### config.mk
export PLATFORM = asap7
export DESIGN_NAME = conv_bram_arbiter
export DESIGN_NICKNAME = d
export VERILOG_FILES = /design/src/rtl/conv_bram_arbiter.sv
export SDC_FILE = /design/constraint.sdc
export NUM_CORES = 1
export LEC_CHECK = 0
export ABC_AREA = 0
export BUFFER_PORTS_ARGS = -buffer_cell BUFx2_ASAP7_75t_R
export CORE_MARGIN = 1.2
export CORE_UTILIZATION = 45
export CORNER = TC
export DETAILED_ROUTE_END_ITERATION = 10
export PLACE_DENSITY = 0.67
export SLEW_MARGIN = 30
export SYNTH_ARGS = -nofsm -noshare
export SYNTH_HDL_FRONTEND = slang
export SYNTH_SLANG_ARGS = --single-unit
export TNS_END_PERCENT = 30
### constraint.sdc
# times in ps, capacitances in fF
create_clock -name ACLK -period 340 [get_ports ACLK]
set_input_delay 51 -clock ACLK [delete_from_list [all_inputs] [get_ports ACLK]]
set_output_delay 51 -clock ACLK [all_outputs]
set_load 2 [all_outputs]
### src/rtl/conv_bram_arbiter.sv
`default_nettype none
// ============================================================================
//  Module   : conv_bram_arbiter
//  Purpose  : Shares one single-port BRAM (1-cycle read latency) between the
//             conv read stream, posted conv result writes (via an internal
//             write FIFO) and single-beat host accesses. Strict priority:
//             conv read > FIFO drain > host.
//  Revision : 1.0  initial release
// ============================================================================
module conv_bram_arbiter #(
   parameter int ADDR_BW      = 12,
   parameter int DATA_BW      = 16,
   parameter int WFIFO_DEPTH  = 8,
   parameter int WFIFO_PTR_BW = 3
) (
   input  logic                    ACLK,
   input  logic                    ARESETn,
   // conv read stream
   input  logic                    c_r_en,
   input  logic [ADDR_BW-1:0]      c_r_addr,
   output logic [DATA_BW-1:0]      c_r_data,
   // conv posted writes
   input  logic                    c_w_en,
   input  logic [ADDR_BW-1:0]      c_w_addr,
   input  logic [DATA_BW-1:0]      c_w_data,
   // host single-beat access
   input  logic                    h_req,
   input  logic                    h_we,
   input  logic [ADDR_BW-1:0]      h_addr,
   input  logic [DATA_BW-1:0]      h_wdata,
   output logic                    h_ack,
   output logic [DATA_BW-1:0]      h_rdata,
   // BRAM port
   output logic                    m_en,
   output logic                    m_we,
   output logic [ADDR_BW-1:0]      m_addr,
   output logic [DATA_BW-1:0]      m_wdata,
   input  logic [DATA_BW-1:0]      m_rdata,
   // status
   output logic [WFIFO_PTR_BW:0]   o_wfifo_level,
   output logic                    o_wfifo_empty,
   output logic                    o_overflow,
   input  logic                    i_clr_err
);

   localparam int                    ENTRY_BW = ADDR_BW + DATA_BW;
   localparam logic [WFIFO_PTR_BW:0] C_DEPTH  = (WFIFO_PTR_BW+1)'(WFIFO_DEPTH);

   // host FSM encoding
   localparam logic [1:0] H_IDLE = 2'd0;
   localparam logic [1:0] H_DATA = 2'd1;
   localparam logic [1:0] H_ACK  = 2'd2;

   // write FIFO storage and bookkeeping
   logic [ENTRY_BW-1:0]     fifo_mem_q [WFIFO_DEPTH];
   logic [ENTRY_BW-1:0]     fifo_mem_d [WFIFO_DEPTH];
   logic [WFIFO_PTR_BW-1:0] wr_ptr_q, wr_ptr_d;
   logic [WFIFO_PTR_BW-1:0] rd_ptr_q, rd_ptr_d;
   logic [WFIFO_PTR_BW:0]   level_q, level_d;
   logic                    empty_q, empty_d;
   logic                    overflow_q, overflow_d;

   // host side state
   logic [1:0]              h_state_q, h_state_d;
   logic                    h_we_q, h_we_d;       // direction of the access in flight
   logic                    h_ack_q, h_ack_d;
   logic [DATA_BW-1:0]      h_rdata_q, h_rdata_d;

   // port select results
   logic                    port_en;
   logic                    port_we;
   logic [ADDR_BW-1:0]      port_addr;
   logic [DATA_BW-1:0]      port_wdata;
   logic                    fifo_pop;
   logic                    host_grant;
   logic                    fifo_full;
   logic                    fifo_push_ok;

   // Strict-priority port select; the FIFO head is only visible once the
   // registered empty flag clears, so a push never bypasses to the port.
   always_comb begin
      port_en    = 1'b0;
      port_we    = 1'b0;
      port_addr  = '0;
      port_wdata = '0;
      fifo_pop   = 1'b0;
      host_grant = 1'b0;
      if (c_r_en) begin
         port_en   = 1'b1;
         port_addr = c_r_addr;
      end else if (!empty_q) begin
         port_en                 = 1'b1;
         port_we                 = 1'b1;
         {port_addr, port_wdata} = fifo_mem_q[rd_ptr_q];
         fifo_pop                = 1'b1;
      end else if ((h_state_q == H_IDLE) && h_req) begin
         port_en    = 1'b1;
         port_we    = h_we;
         port_addr  = h_addr;
         port_wdata = h_wdata;
         host_grant = 1'b1;
      end
   end

   // Enables are gated by reset so nothing reaches the BRAM while in reset.
   assign m_en     = port_en & ARESETn;
   assign m_we     = port_we & ARESETn;
   assign m_addr   = port_addr;
   assign m_wdata  = port_wdata;
   assign c_r_data = m_rdata;

   // Write FIFO next state: a push into a full FIFO survives only if the
   // head is popped in the same cycle; otherwise it is dropped and flagged.
   always_comb begin
      fifo_full    = (level_q == C_DEPTH);
      fifo_push_ok = c_w_en & (~fifo_full | fifo_pop);
      fifo_mem_d   = fifo_mem_q;
      wr_ptr_d     = wr_ptr_q;
      rd_ptr_d     = rd_ptr_q;
      if (fifo_push_ok) begin
         fifo_mem_d[wr_ptr_q] = {c_w_addr, c_w_data};
         wr_ptr_d             = wr_ptr_q + WFIFO_PTR_BW'(1);
      end
      if (fifo_pop) begin
         rd_ptr_d = rd_ptr_q + WFIFO_PTR_BW'(1);
      end
      case ({fifo_push_ok, fifo_pop})
         2'b10:   level_d = level_q + (WFIFO_PTR_BW+1)'(1);
         2'b01:   level_d = level_q - (WFIFO_PTR_BW+1)'(1);
         default: level_d = level_q;
      endcase
      empty_d = (level_d == '0);
      // set has priority over clear
      if (c_w_en && fifo_full && !fifo_pop) begin
         overflow_d = 1'b1;
      end else if (i_clr_err) begin
         overflow_d = 1'b0;
      end else begin
         overflow_d = overflow_q;
      end
   end

   // Host FSM next-state: one grant cycle, one data-capture cycle, one ack cycle.
   always_comb begin
      h_state_d = h_state_q;
      case (h_state_q)
         H_IDLE:  if (host_grant) h_state_d = H_DATA;
         H_DATA:  h_state_d = H_ACK;
         H_ACK:   h_state_d = H_IDLE;
         default: h_state_d = H_IDLE;
      endcase
   end

   // Host FSM outputs: capture read data in H_DATA and raise ack for H_ACK.
   always_comb begin
      h_we_d    = host_grant ? h_we : h_we_q;
      h_ack_d   = (h_state_q == H_DATA);
      h_rdata_d = h_rdata_q;
      if ((h_state_q == H_DATA) && !h_we_q) begin
         h_rdata_d = m_rdata;
      end
   end

   // Control and status registers, cleared asynchronously.
   always_ff @(posedge ACLK or negedge ARESETn) begin
      if (!ARESETn) begin
         wr_ptr_q   <= '0;
         rd_ptr_q   <= '0;
         level_q    <= '0;
         empty_q    <= 1'b1;
         overflow_q <= 1'b0;
         h_state_q  <= H_IDLE;
         h_we_q     <= 1'b0;
         h_ack_q    <= 1'b0;
         h_rdata_q  <= '0;
      end else begin
         wr_ptr_q   <= wr_ptr_d;
         rd_ptr_q   <= rd_ptr_d;
         level_q    <= level_d;
         empty_q    <= empty_d;
         overflow_q <= overflow_d;
         h_state_q  <= h_state_d;
         h_we_q     <= h_we_d;
         h_ack_q    <= h_ack_d;
         h_rdata_q  <= h_rdata_d;
      end
   end

   // FIFO payload storage needs no reset; the pointers define validity.
   always_ff @(posedge ACLK) begin
      fifo_mem_q <= fifo_mem_d;
   end

   assign h_ack         = h_ack_q;
   assign h_rdata       = h_rdata_q;
   assign o_wfifo_level = level_q;
   assign o_wfifo_empty = empty_q;
   assign o_overflow    = overflow_q;

endmodule
`default_nettype wire
==> summary.md, run 1 <==
| Metric | Value |
|---|---|
| TritonRoute pass-1 iters | `4` |
| Hold Crit Endpoint | `h_rdata[15]` |
| Fill cells | `1960` |
| Avg Cell Area, Syn | `0.128 um^2` |
| First-pass GRT wire length | `6020 um` |
| Place WS | `3.08 ps` |
| CTS tree | `done` |
| GRT Resource Usage Total | `0.0911` |
| Core ar. | `384 um^2` |
| Register area share after synthesis | `0.436` |
| Crit path max fanout | `7` |
| Number of max-cap violations | `0` |
| RePlAce Congestion | `0.549` |
| Vias | `between 10000 and 15000` |
| DP Wirelength | `around 2400 um` |
| Top Layer Used | `M5` |
| WHS | `6.97 ps` |
| Share of cells above drive strength 1 | `0.410` |
| Leakage power | `174 nW` |
| Hold Fails Final Rpt | `0` |
| Post-Synthesis Cells | `1382` |
| TritonCTS Sinks | `~260` |
| Reg2reg start | `o_wfifo_empty` |
| Crit path kind | `reg2out` |
| Row cnt | `72` |
| Compound-Gate Fraction of Synth Area | `0.237` |
| Hold Crit Class | `in2reg` |
| CP endpoint kind | `output port` |
| TritonCTS Buffers | `30` |
| Clk slew on worst S/H paths | `17 ps` |
| Dpl cells | `1644` |
| Rel. slew slack | `0.686` |
| DR iter-0 viols | `256` |
| Xor/xnor cell area share of the yosys netlist | `0.00633` |
| Routed wire length | `3880 um` |
| Flop-to-flop setup slack | `18 ps` |
| Synth Register Bits | `~260` |
| Die Area | `495 um^2` |
| M3 wire length | `~1800 um` |
| Layout area overhead | `18.7%` |
| Vias in the first global route | `11728` |
| Adder-Cell Fraction of Synth Area | `0.00115` |
| Largest net degree at the start of global routing | `43` |
| DIE WIDTH | `about 22 um` |
| Synth Warn # | `1` |
| R2R cell count | `6` |
| DP Area | `roughly 190 um^2` |
| Final slew viol count | `0` |
| Final Critical Period | `around 440 ps` |
| Post-route ant nets | `0` |
| Clock Path Buffers | `3` |
| Worst-Margin Slew | `100 ps` |
| Hold Path Cell Cnt | `4` |
| Total power | `around 0.005 W` |
| Post-synthesis simple-gate area fraction | `0.225` |
| Final setup margin | `-96.2 ps` |
| Top-Level Pins | `160` |
| Layout Cells excl Fill | `1825` |
| Height of the die | `between 20 and 25 um` |
| Unique cell type count in the Yosys netlist | `32` |
| Fin crit share | `1.28` |
| Critical path launch point type | `register` |
| Worst hold start | `m_rdata[15]` |
| Syn Std Cell Area | `~180 um^2` |
| Final Setup Violations | `29` |
| PD cells | `approximately 24000 nW/um^2` |
| RSZ-0062 raised after global routing | `yes` |
| DRC | `0` |
| Max Freq | `2290 MHz` |
| CTS root buffer | `BUFx4` |
| Count of buffers from port buffering | `between 150 and 200` |
| Largest family of logic cells by synthesized area | `compound AO/OA/AOI/OAI gates` |
| Worst skew pair latency | `103 ps` |
| CP Data Required Time | `289 ps` |
| Final #Nets | `1749` |
| Avg WL per Cell | `between 2 and 2.5 um` |
| Starting Density | `0.462` |
| Design Area, Final | `211 um^2` |
| Multi-input gate area in the final layout | `83.6 um^2` |
| Max IR drop VDD | `6.33 mV` |
| Worst Skew | `7.76 ps` |
| R2r endpoint | `fifo_mem_q[10]` |
| Failing checks | `setup timing` |
| Grt total ovfl | `0` |
| Status | `finished, violations left` |
| Storage element area | `77.4 um^2` |
| H-tree lvl count | `1` |
| Vias per cell | `7.06` |
| N_diodes | `0` |
| M4 wire length | `281 um` |
| Critical Path AT | `between 300 and 400 ps` |
| M2 WL | `1620 um` |
[cell usage after synthesis]
library cell	instances	area share
BUFx12f	2	0.0030
AND5x1	3	0.0020
OR2x2	1	0.00049
OR5x1	1	0.00066
BUFx2	96	0.039
AND3x1	17	0.0084
OA21x2	162	0.093
AO21x1	82	0.040
BUFx3	15	0.0074
OAI21x1	8	0.0053
AOI211x1	1	0.00099
AND2x2	8	0.0039
OR4x1	3	0.0017
OA211x2	113	0.074
INVx2	1	0.00033
AO32x1	17	0.011
OAI22x1	1	0.00082
DFFASRHQNx1	32	0.068
FAx1	1	0.0012
NAND3x1	2	0.0018
XNOR2x2	7	0.0063
AO222x2	1	0.00099
DFFHQNx1	224	0.37
NAND2x1	277	0.14
NOR2x1	78	0.038
OR3x1	61	0.030
BUFx6f	10	0.0082
AO221x1	11	0.0090
AO211x2	1	0.0013
AND4x1	1	0.00058
TIEHIx1	1	0.00025
INVx1	144	0.035
[worst max-delay path by stage]
stage	from	to	cells past startpoint
final	rd_ptr_q[0]	m_addr[8]	9
after global routing	rd_ptr_q[0]	m_addr[1]	8
after CTS	rd_ptr_q[0]	m_wdata[9]	8
after detailed placement	rd_ptr_q[0]	m_addr[8]	8
after global placement	rd_ptr_q[0]	m_addr[8]	8
after floorplan	rd_ptr_q[0]	m_wdata[10]	7
[cell type report]
type / instances / area share
multi-input cells: 857 / 0.397
clock buffers: 56 / 0.0389
inverters: 145 / 0.0302
tie cells: 32 / 0.00664
well taps: 144 / 0.0199
repair buffers: 335 / 0.140
flip-flops and latches: 256 / 0.368
[cell families after synthesis]
family | after synthesis
buffers and inverters | 268
other | 1
AOI/OAI and AO/OA | 397
and+or+nand+nor | 452
xor gates and xnor gates | 7
adders and majority gates | 1
DFF | 256
[through the flow]
step           TNS [ps]  utilization
4_1_cts           -2689        0.545
6_report          -2571        0.548
2_1_floorplan         0            -
5_1_grt           -3063        0.548
3_3_place_gp          0        0.496
3_5_place_dp          0        0.496
[routing by layer]
metal  global-route usage  up-vias
M5                 0.0244        0
M7                      0        -
M4                 0.0148      144
M1                      -     5087
M6                      0        0
M2                  0.222     7013
M3                  0.181      648
[flip-flops by register name (all words and copies together) (netlist names)]
name / flops
fifo_mem_q: 224
o_overflow: 1
o_wfifo_level: 4
h_state_q: 2
h_ack: 1
h_rdata: 16
o_wfifo_empty: 1
rd_ptr_q: 3
h_we_q: 1
wr_ptr_q: 3
[power by group]
group / total [W] / internal (W) / switching (W)
Combinational: 0.00239 / 0.00137 / 0.00102
Clock: 0.000755 / 0.000441 / 0.000314
Sequential: 0.00195 / 0.00162 / 0.000325
Total: 0.00509 / 0.00343 / 0.00166
[critical path, stage by stage, from the launching register on]
cell and delay (ps):
DFFASRHQNx1 63, BUFx6f 31, BUFx12f 24, BUFx12f 19, NAND2x1 7, OA211x2 35, OR3x1 29, AND3x1 20
AO221x1 31, BUFx3 20
[what timing repair did]
action                                 4_1_cts  5_1_grt
setup buffers                                1        0
setup endpoints to repair                   29       29
gates cloned                                 6        0
gates resized for setup                     43       15
hold buffers                               109        9
pin swaps                                   12        1
endpoints found under the hold margin      260        9
[placed cells by master, fill, tap and decap left out, types with 2 or more instances in the layout]
cell	instances
AO32x1	17
AND3x1	16
BUFx4	3
AND5x1	3
NAND2x2	2
BUFx3	33
BUFx4f	8
AO21x1	82
BUFx8	34
TIEHIx1	32
NAND2x1	275
BUFx2	273
OR4x1	3
AND2x2	7
BUFx12f	11
OA21x2	162
XNOR2x2	7
OA211x2	113
NOR2x1	78
OAI21x1	8
BUFx6f	22
INVx1	143
NAND3x1	2
OR3x1	61
INVx2	2
DFFASRHQNx1	32
BUFx10	6
DFFHQNx1	224
AO221x1	11
Note: power is estimated with default switching activity, not from simulation.
==> run 2, diff against run 1 <==
--- a/config.mk
+++ b/config.mk
@@ -7,12 +7,11 @@
 export LEC_CHECK = 0
 export ABC_AREA = 0
 export BUFFER_PORTS_ARGS = -buffer_cell BUFx2_ASAP7_75t_R
-export CORE_MARGIN = 1.2
+export CORE_MARGIN = 2.5
 export CORE_UTILIZATION = 45
 export CORNER = TC
 export DETAILED_ROUTE_END_ITERATION = 10
 export PLACE_DENSITY = 0.67
-export SLEW_MARGIN = 30
 export SYNTH_ARGS = -nofsm -noshare
 export SYNTH_HDL_FRONTEND = slang
 export SYNTH_SLANG_ARGS = --single-unit
==> constraint.sdc (replaced) <==
# times in ps, capacitances in fF
create_clock -name ACLK -period 426 [get_ports ACLK]
set_input_delay 63.9 -clock ACLK [delete_from_list [all_inputs] [get_ports ACLK]]
set_output_delay 63.9 -clock ACLK [all_outputs]
set_load 2 [all_outputs]
==> run 2 against run 1 <==
Compared with the run above:
- register-to-register slack better by 50 ps
- worst hold slack improved by 5.4 ps
- flip-flop and latch count is the same
- critical path depth down 1
- the flow still finishes with violations (setup timing)
- non-clock buffer count fell by 65
- via count down 0.24%
- sequential share of layout area is 1.3 points higher
- wire length rose by 7.0%
- highest routed layer unchanged
- setup slack better by 75 ps
- first-iteration DRC count up 12%
==> summary.md, run 2 (same netlist as run 1, synthesis figures left out) <==
| Metric | Value |
|---|---|
| N_diodes | `0` |
| Grt total ovfl | `0` |
| Clk slew on worst S/H paths | `17 ps` |
| Hold Crit Class | `in2reg` |
| Avg WL per Cell | `2.37 um` |
| Reg2reg start | `o_wfifo_empty` |
| R2r endpoint | `fifo_mem_q[96]` |
| Status | `finished, violations left` |
| Row cnt | `72` |
| Final slew viol count | `0` |
| Worst-Margin Slew | `148 ps` |
| Fin crit share | `1.05` |
| Final Setup Violations | `28` |
| First-pass GRT wire length | `6310 um` |
| Critical path launch point type | `register` |
| Vias per cell | `roughly 7.3` |
| Vias in the first global route | `11431` |
| TritonCTS Sinks | `256` |
| DRC | `0` |
| Final Critical Period | `447 ps` |
| Core ar. | `385 um^2` |
| RePlAce Congestion | `around 0.55` |
| Layout area overhead | `14.7%` |
| Top-Level Pins | `160` |
| Count of buffers from port buffering | `159` |
| Final setup margin | `-21.4 ps` |
| Most common cell after layout, fill and taps aside | `NAND2x1` |
| Critical Path AT | `383 ps` |
| Crit path kind | `reg2out` |
| H-tree lvl count | `1` |
| CP Data Required Time | `362 ps` |
| Height of the die | `24.9 um` |
| Rel. slew slack | `0.539` |
| Number of max-cap violations | `0` |
| WHS | `12.4 ps` |
| Post-route ant nets | `0` |
| Worst Skew | `7.65 ps` |
| Max IR drop VDD | `~5.4 mV` |
| Hold Path Cell Cnt | `3` |
| Max Freq | `about 2200 MHz` |
| CP max stage delay | `66 ps` |
| CP Cell Sequence | `BUFx6f -> BUFx16f -> NAND2x1 -> OA211x2 -> OR3x1 -> AND3x1 -> AO221x1 -> BUFx3` |
| Starting Density | `0.461` |
| DP Wirelength | `2560 um` |
| TritonRoute pass-1 iters | `4` |
| GRT Resource Usage Total | `0.0782` |
| Final #Nets | `about 1700` |
| CTS root buffer | `BUFx4` |
| Most flops, register | `fifo_mem_q` |
| Share of cells above drive strength 1 | `0.382` |
| Final core utilization | `0.528` |
| Worst skew pair latency | `102 ps` |
| RSZ-0062 raised after global routing | `yes` |
| DIE WIDTH | `24.9 um` |
| TritonCTS Buffers | `31` |
| DR iter-0 viols | `286` |
| Hold Fails Final Rpt | `0` |
| PD cells | `19500 nW/um^2` |
| Worst hold start | `c_w_data[2]` |
| CP endpoint kind | `output port` |
| Routed wire length | `4150 um` |
| Crit path max fanout | `25` |
| R2R cell count | `6` |
| Die Area | `618 um^2` |
| Vias | `12861` |
| Max reg flops | `~220` |
| Largest net degree at the start of global routing | `between 50 and 60` |
| Flop-to-flop setup slack | `between 60 and 70 ps` |
| Commonest cells after routing, fill and taps aside | `NAND2x1 (276), DFFHQNx1 (224), BUFx2 (219), OA21x2 (162), INVx1 (144)` |
| Hold Crit Endpoint | `fifo_mem_q[198]` |
| CTS tree | `done` |
| Clock Path Buffers | `3` |
| Slowest stage cell, crit path | `DFFASRHQNx1` |
| Failing checks | `setup timing` |
| Leakage power | `about 160 nW` |
==> run 2: layout make-up <==
| type | instances | area [um^2] |
|---|---|---|
| clock buffer | 49 | 6.87 |
| clock inverter | 1 | 0.0437 |
| fill | 1973 | 182 |
| inverter | 145 | 6.40 |
| multi-input combinational | 857 | 83.4 |
| sequential | 256 | 77.4 |
| tap | 144 | 4.20 |
| tie | 32 | 1.40 |
| timing repair buffer | 270 | 23.7 |
| timing repair inverter | 1 | 0.0583 |
==> run 2: power by group <==
| part | internal, W | leakage [nW] | switching (W) | total (W) |
|---|---|---|---|---|
| registers | 0.00130 | 55.9 | 0.000258 | 0.00156 |
| clock network | 0.000292 | 8.88 | 0.000244 | 0.000536 |
| logic | 0.00106 | 99.8 | 0.000816 | 0.00188 |
| total | 0.00265 | 165 | 0.00132 | 0.00397 |
==> run 2: worst max path at each step <==
stage	endpoint	cells after the start	startpoint	slack, ps
2_1_floorplan	m_wdata[10]	7	rd_ptr_q[0]	96
3_3_place_gp	m_addr[11]	7	rd_ptr_q[0]	60
3_5_place_dp	m_addr[11]	7	rd_ptr_q[0]	58
4_1_cts	m_addr[4]	7	rd_ptr_q[0]	-25
5_1_grt	m_addr[5]	8	rd_ptr_q[0]	-38
6_report	m_addr[5]	8	rd_ptr_q[0]	-21
==> run 2: timing repair <==
| item | in CTS | in global routing |
|---|---|---|
| pin swaps | 6 | 4 |
| hold endpoints to repair | 273 | 0 |
| cloned | 7 | 0 |
| endpoints found under the setup margin | 29 | 29 |
| setup buffers | 5 | 3 |
| resized for setup | 41 | 14 |
| hold buffers | 67 | 0 |
==> run 2: critical path, delay by kind of cell, from the launching register on <==
kind | cells | cell delay [ps]
AO/OA/AOI/OAI | 2 | 66
buffers and inverters | 3 | 79
flip-flops | 1 | 66
AND/OR/NAND/NOR | 3 | 60
==> run 2: metrics by stage <==
stage	area, um^2	total power (W)	setup TNS (ps)	worst slack [ps]	std cells
global placement	188	0.00330	0	60.1	1623
finish	204	0.00397	-328	-21.4	1755
detailed placement	188	0.00332	0	58.4	1623
global route	204	0.00411	-794	-37.6	1755
floorplan	179	0.00309	0	95.6	1413
CTS	203	0.00396	-388	-24.9	1752
==> run 2: per-layer routing <==
| layer | global-route usage | share of wire | wire length, um | up-vias |
|---|---|---|---|---|
| M5 | 0.0228 | 0.043 | 178 | 0 |
| M3 | 0.154 | 0.47 | 1930 | 669 |
| M2 | 0.185 | 0.40 | 1680 | 7088 |
| M7 | 0 | 0 | 0 | - |
| M4 | 0.0184 | 0.087 | 360 | 150 |
| M6 | 0 | 0 | 0 | 0 |
| M1 | - | - | - | 4954 |
